## src/rtl/fir_pkg.sv

```systemverilog
// Shared defaults, types and the rounding constant for the FIR tap MAC datapath.
// No logic of its own; every user picks up widths and helpers from here.
// No backpressure: pure declarations.
package fir_pkg;

  localparam int DATA_W_DEF = 16;
  localparam int COEF_W_DEF = 16;
  localparam int ACC_W_DEF  = 48;

  typedef logic signed [DATA_W_DEF-1:0] sample_t;
  typedef logic signed [COEF_W_DEF-1:0] coef_t;
  typedef logic signed [ACC_W_DEF-1:0]  acc_t;

  // Half-LSB of the Q1.(coef_w-1) product scaling, used for half-up rounding.
  function automatic longint rnd_const(input int coef_w);
    return longint'(1) << (coef_w - 2);
  endfunction

endpackage

```

## src/rtl/fir_sample_ram.sv

```systemverilog
// Sample RAM: one write port, one synchronous read-first read port.
// Latency: read data registered one cycle after rd_en; not cleared by reset.
// No backpressure: accepts a read and a write every cycle.
module fir_sample_ram
  import fir_pkg::*;
#(
  parameter int ADDR_W = 6,
  parameter int DATA_W = DATA_W_DEF
) (
  input  logic              clk,
  input  logic              wr_en,
  input  logic [ADDR_W-1:0] wr_addr,
  input  logic [DATA_W-1:0] wr_data,
  input  logic              rd_en,
  input  logic [ADDR_W-1:0] rd_addr,
  output logic [DATA_W-1:0] rd_data
);

  logic [DATA_W-1:0] mem_q [2**ADDR_W];
  logic [DATA_W-1:0] rd_data_q;
  logic [DATA_W-1:0] rd_data_d;

  // Read the array before this cycle's write lands, so a same-address write returns old data.
  always_comb begin
    rd_data_d = rd_data_q;
    if (rd_en) rd_data_d = mem_q[rd_addr];
  end

  // Array write and read register; contents are intentionally left unreset.
  always_ff @(posedge clk) begin
    if (wr_en) mem_q[wr_addr] <= wr_data;
    rd_data_q <= rd_data_d;
  end

  assign rd_data = rd_data_q;

endmodule

```

## src/rtl/fir_tap_mac.sv

```systemverilog
// FIR tap multiply-accumulate: reads coef/sample, multiplies, accumulates per frame, rounds out.
// Latency: tap_last at t -> y_valid at t+4; one tap per cycle. Macro FIR_TAP_MAC_SAT_EN enables clamping.
// No backpressure: bubbles (rd_en=0) simply flow through as invalid slots.
module fir_tap_mac
  import fir_pkg::*;
#(
  parameter int H_ADDR_WIDTH = 4,
  parameter int X_ADDR_WIDTH = 6,
  parameter int DATA_W       = DATA_W_DEF,
  parameter int COEF_W       = COEF_W_DEF,
  parameter int ACC_W        = ACC_W_DEF
) (
  input  logic                    clk,
  input  logic                    rst_n,
  input  logic                    rd_en,
  input  logic [H_ADDR_WIDTH-1:0] h_addr,
  input  logic [X_ADDR_WIDTH-1:0] x_addr,
  input  logic                    tap_last,
  input  logic                    x_wr_en,
  input  logic [X_ADDR_WIDTH-1:0] x_wr_addr,
  input  logic [DATA_W-1:0]       x_wr_data,
  input  logic                    h_wr_en,
  input  logic [H_ADDR_WIDTH-1:0] h_wr_addr,
  input  logic [COEF_W-1:0]       h_wr_data,
  output logic [DATA_W-1:0]       y_out,
  output logic                    y_valid,
  output logic                    sat_hit
);

  localparam int NTAPS  = 2**H_ADDR_WIDTH;
  localparam int PROD_W = COEF_W + DATA_W;
  localparam logic signed [ACC_W-1:0] RND = ACC_W'(rnd_const(COEF_W));

  // Coefficient register file
  logic [COEF_W-1:0] coef_q [NTAPS];
  logic [COEF_W-1:0] coef_d [NTAPS];

  // R stage
  logic              vld_r_q, vld_r_d, last_r_q, last_r_d;
  logic [COEF_W-1:0] h_r_q, h_r_d;
  logic [DATA_W-1:0] x_r_dat;

  // M stage
  logic                     vld_m_q, vld_m_d, last_m_q, last_m_d;
  logic signed [PROD_W-1:0] prod_q, prod_d;

  // P stage
  logic signed [ACC_W-1:0] acc_q, acc_d;
  logic                    first_q, first_d, last_p_q, last_p_d;
  logic signed [ACC_W-1:0] prod_ext;

  // O stage
  logic [DATA_W-1:0]       y_out_q, y_out_d;
  logic                    y_valid_q, y_valid_d;
  logic signed [ACC_W-1:0] r_sum, r;

  // Coefficient writes land at the clock edge, so a read in the same cycle sees the old value.
  always_comb begin
    coef_d = coef_q;
    if (h_wr_en) coef_d[h_wr_addr] = h_wr_data;
  end

  // Coefficient storage is not cleared by reset.
  always_ff @(posedge clk) begin
    coef_q <= coef_d;
  end

  fir_sample_ram #(
    .ADDR_W (X_ADDR_WIDTH),
    .DATA_W (DATA_W)
  ) u_sample_ram (
    .clk     (clk),
    .wr_en   (x_wr_en),
    .wr_addr (x_wr_addr),
    .wr_data (x_wr_data),
    .rd_en   (rd_en),
    .rd_addr (x_addr),
    .rd_data (x_r_dat)
  );

  // Pipeline next-state: flags ride with data, products only update on valid slots.
  always_comb begin
    vld_r_d  = rd_en;
    last_r_d = rd_en & tap_last;
    h_r_d    = rd_en ? coef_q[h_addr] : h_r_q;

    vld_m_d  = vld_r_q;
    last_m_d = last_r_q;
    prod_d   = prod_q;
    if (vld_r_q) prod_d = PROD_W'($signed(h_r_q)) * PROD_W'($signed(x_r_dat));

    prod_ext = ACC_W'(prod_q);
    acc_d    = acc_q;
    first_d  = first_q;
    last_p_d = vld_m_q & last_m_q;
    if (vld_m_q) begin
      acc_d   = first_q ? prod_ext : acc_q + prod_ext;
      first_d = last_m_q;
    end
  end

  // Pipeline registers; only control state is reset, data regs are qualified by vld.
  always_ff @(posedge clk) begin
    if (!rst_n) begin
      vld_r_q  <= 1'b0;
      last_r_q <= 1'b0;
      vld_m_q  <= 1'b0;
      last_m_q <= 1'b0;
      acc_q    <= '0;
      first_q  <= 1'b1;
      last_p_q <= 1'b0;
    end else begin
      vld_r_q  <= vld_r_d;
      last_r_q <= last_r_d;
      vld_m_q  <= vld_m_d;
      last_m_q <= last_m_d;
      acc_q    <= acc_d;
      first_q  <= first_d;
      last_p_q <= last_p_d;
    end
    h_r_q  <= h_r_d;
    prod_q <= prod_d;
  end

  assign r_sum = acc_q + RND;
  assign r     = r_sum >>> (COEF_W - 1);

`ifdef FIR_TAP_MAC_SAT_EN
  localparam logic signed [ACC_W-1:0] Y_MAX = ACC_W'((longint'(1) <<< (DATA_W - 1)) - 1);
  localparam logic signed [ACC_W-1:0] Y_MIN = -Y_MAX - 1;

  logic sat_q, sat_d;

  // Output narrowing with clamp; any clamp sets the sticky flag.
  always_comb begin
    y_out_d   = y_out_q;
    y_valid_d = last_p_q;
    sat_d     = sat_q;
    if (last_p_q) begin
      if (r > Y_MAX) begin
        y_out_d = {1'b0, {(DATA_W-1){1'b1}}};
        sat_d   = 1'b1;
      end else if (r < Y_MIN) begin
        y_out_d = {1'b1, {(DATA_W-1){1'b0}}};
        sat_d   = 1'b1;
      end else begin
        y_out_d = DATA_W'(r);
      end
    end
  end

  // Sticky saturation flag, cleared only by reset.
  always_ff @(posedge clk) begin
    if (!rst_n) sat_q <= 1'b0;
    else        sat_q <= sat_d;
  end

  assign sat_hit = sat_q;
`else
  // Output narrowing by plain truncation (wraps on overflow).
  always_comb begin
    y_out_d   = y_out_q;
    y_valid_d = last_p_q;
    if (last_p_q) y_out_d = DATA_W'(r);
  end

  assign sat_hit = 1'b0;
`endif

  // Output register: y_out holds between strobes.
  always_ff @(posedge clk) begin
    if (!rst_n) begin
      y_out_q   <= '0;
      y_valid_q <= 1'b0;
    end else begin
      y_out_q   <= y_out_d;
      y_valid_q <= y_valid_d;
    end
  end

  assign y_out   = y_out_q;
  assign y_valid = y_valid_q;

endmodule

```

## config.mk

```make
export PLATFORM = ihp-sg13g2
export DESIGN_NAME = fir_tap_mac
export DESIGN_NICKNAME = d
export VERILOG_FILES = /design/src/rtl/fir_pkg.sv /design/src/rtl/fir_sample_ram.sv /design/src/rtl/fir_tap_mac.sv
export SDC_FILE = /design/constraint.sdc
export NUM_CORES = 2
export LEC_CHECK = 0
export BUFFER_PORTS_ARGS = -buffer_cell sg13g2_buf_2
export CELL_PAD_IN_SITES_DETAIL_PLACEMENT = 2
export CELL_PAD_IN_SITES_GLOBAL_PLACEMENT = 2
export CORE_MARGIN = 20
export CORE_UTILIZATION = 40
export CTS_CLUSTER_SIZE = 6
export DETAILED_ROUTE_END_ITERATION = 7
export PLACE_DENSITY = 0.75
export SETUP_SLACK_MARGIN = 0.2
export SYNTH_ARGS = -nofsm -noshare
export SYNTH_HDL_FRONTEND = slang
export SYNTH_HIERARCHICAL = 1
export SYNTH_SLANG_ARGS = --single-unit
export TNS_END_PERCENT = 20
```

## constraint.sdc

```tcl
create_clock -name clk -period 11.95 [get_ports clk]
set_clock_uncertainty 0.15 [all_clocks]
set_input_delay 1.195 -clock clk [delete_from_list [all_inputs] [get_ports clk]]
set_output_delay 1.195 -clock clk [all_outputs]
set_load 0.02 [all_outputs]
```

==> reports/summary.txt <==
clock network fraction of total power -> 32.8%
Yosys top cell area share -> 46.23%
total track usage -> 10.22%
PD cells -> 106.5 nW/µm²
crit-path max FO -> 8
Mean Syn Cell Area -> 21.15 µm²
max-capacitance violation count -> 0
Antenna Nets Post-Route -> 0
kind of cell adding the most delay to the critical path -> compound AO/OA/AOI/OAI gates
max-fanout violation count -> 1
Comb pwr share -> 24.5%
routability cong. -> 0.4741
Hold Path Class -> reg -> reg
Syn-to-layout area delta -> 13.40%
worst path required time -> 12.13 ns
total power -> 17.89 mW
hold_buf cts -> 0
Die ar. -> 420400 µm²
Final Hold Viols -> 0
RSZ-0062 raised after global routing -> no
Flop pwr share -> 42.7%
Synth cell types -> 42
DR WL Metal3 -> 152.3 mm
cts bufs inserted -> 315
CTS root buffer -> buf_16
ys flop type -> dfrbpq_1
leading area contributor after synthesis -> dfrbpq_1
Ports -> 76
CP peak stage delay -> 0.54 ns
Worst-path clk slew -> 0.02 ns
Syn Inst Count -> 7001
Metal4 WL post-DR -> 3.183 mm
largest family of logic cells by synthesized area -> multiplexers
Clk Latency, worst-skew pair -> 0.46 ns
setup TNS -> 0 ns
# DRC -> 0
initial antenna violation count -> 1
Initial Utilization -> 40.25%
Vias/cell -> 6.286
# setup viols final -> 0
final period utilization -> 48.61%
Max Transition Viols Final -> 0
filler cell count in the final layout -> 22130
clk sinks -> 1397
die width -> 648.4 µm
status -> complete, but fails checks
share of layout cells above drive strength 1 -> 5.426%
first-iteration detailed-routing DRC count -> 2378
sequential fraction of the synthesis area -> 46.23%
worst-margin pin slew -> 1.336 ns
H-tree depth -> 6
Critical Path Source Type -> register
row cnt -> 160
Final HPWL DP -> 261.1 mm
area of the multi-input gates -> 67840 µm²
first-pass GRT wire length -> 502.2 mm
PnR worst setup slack -> 6.142 ns
Place WS -> 6.046 ns
simple logic cell fraction of the synthesized area -> 8.878%
nets -> 8697
CTS resizes -> 0
synth warn -> 4
crit path DAT -> 5.99 ns
critical path's slowest cell -> a221oi_1
I/O Buffers -> 74
Int Pwr -> 13.32 mW
Mapped Area -> 148000 µm²
Compound-Gate Fraction of Synth Area -> 5.776%
Setup crit end kind -> register
sequential standard cell area -> 68440 µm²
Worst Path Class, Setup -> reg -> reg
core area -> 367800 µm²
mux share of post-synthesis cell area -> 25.87%
Peak VDD IR -> 3.676 mV
Tmin final -> 5.808 ns
CTS Buffer Depth -> 4
most frequent cells after synthesis -> dfrbpq_1 (1397), mux2_1 (1353), nand2_1 (527)
largest net degree at the start of global routing -> 17
sw power -> 4.549 mW
ANT cells -> 0
postcts setup bufs -> 0
Detailed Route WL -> 342.8 mm
average wire per standard cell -> 39.57 µm
Yosys reg bits -> 1397
highest clock rate -> 172.2 MHz
vias in the first global route -> 60890
sw frac -> 25.44%
GRT Residual Overflow -> 0
TAP cells -> 0
vias -> 54450
post-synthesis xor/xnor area fraction -> 5.295%
Buffers & Inverters on Critical Path -> 3
P_leak -> 13460 nW
count leader, synth -> dfrbpq_1
failing checks -> fanout limit
top layer in use -> Metal5
dominant cells by area after synthesis -> dfrbpq_1 (46%), mux2_1 (17%), mux4_1 (9.3%)
drt first pass iters -> 5
DRT Metal2 WL -> 187.3 mm
die height -> 648.4 µm
CTS tree -> done
Slew headroom -> 46.73%
layer usage:
metal	up-vias	GRT usage [%]
Metal2	26080	24.90
Metal3	428	16.69
Metal1	27940	-
Metal4	2	0.02900
Metal5	-	0
placed cells by master (no fill, tap or decap), drive strengths merged, types with 12 or more instances in the layout:
master,n
nor4,17
and2,112
and4,12
a21oi,249
nor2b,63
inv,100
tiehi,1397
or2,87
xor2,108
nor3,61
or3,14
nand2b,102
buf,1091
a221oi,52
a21o,68
a22oi,109
mux2,1353
and3,19
nand4,62
dfrbpq,1397
mux4,361
nor2,363
xnor2,432
nand3b,16
o21ai,383
nand2,540
nand3,91
registers in the layout (all words and copies together) (netlist names), 16 cells and up:
name and flops:
prod_q 31, acc_q 31, coef_q 256, u_sample_ram/mem_q 1024
y_out 16, h_r_q 16, u_sample_ram/rd_data 16
layout make-up:
type,count,share of cell area (%)
clock buffers,337,9.105
clock inverters,3,0.01405
inverters,97,0.3231
multi-input cells,4676,40.41
flip-flops and latches,1397,40.76
tie cells,1398,6.044
repair buffers,754,3.340
kinds of logic (layout without fill, tap and decap cells):
family / count (synthesis) / count (layout)
AOI/OAI and AO/OA: 861 / 861
xor gates and xnor gates: 540 / 540
buffers and inverters: 925 / 1191
DFF: 1397 / 1397
muxes: 1714 / 1714
other: 3 / 1398
and+or+nand+nor: 1561 / 1561
power by group through the flow:
stage | logic, mW | clock network (mW) | registers (mW)
after floorplan | 3.69 | 0 | 7.51
after global placement | 4.25 | 0 | 7.65
after detailed placement | 4.39 | 0 | 7.68
after CTS | 4.42 | 5.88 | 7.64
after global routing | 4.88 | 6.08 | 7.70
final | 4.38 | 5.87 | 7.64
worst paths after layout:
path | depth (start not counted) | slack, ns | startpoint | end
worst max-delay path | 29 | 6.14 | h_r_q[2] | prod_q[30]
worst min-delay path | 1 | 0.12 | last_m_d | last_m_q
worst max register to register | 29 | 6.14 | h_r_q[2] | prod_q[30]
worst min register to register | 1 | 0.12 | last_m_d | last_m_q
stage by stage:
| stage | area, µm² | cells | util, % | hold WS [ns] |
|---|---|---|---|---|
| detailed placement | 152600 | 8322 | 41.48 | 0.1102 |
| global route | 167900 | 8662 | 45.64 | 0.1243 |
| finish | 167900 | 8662 | 45.64 | 0.1162 |
| CTS | 167900 | 8662 | 45.64 | 0.1166 |
| floorplan | 158200 | 8396 | - | 0.09903 |
| global placement | 152600 | 8322 | 41.48 | 0.1081 |
worst reg2reg max path, delay by kind of cell, from the launching register on:
family,cells,stage delay [ns]
xor gates and xnor gates,6,1.09
muxes,1,0.12
and+or+nand+nor,7,1.33
AOI/OAI and AO/OA,12,2.09
buffers and inverters,3,0.67
DFF,1,0.25
No activity file was read; power rests on OpenSTA's default activity.
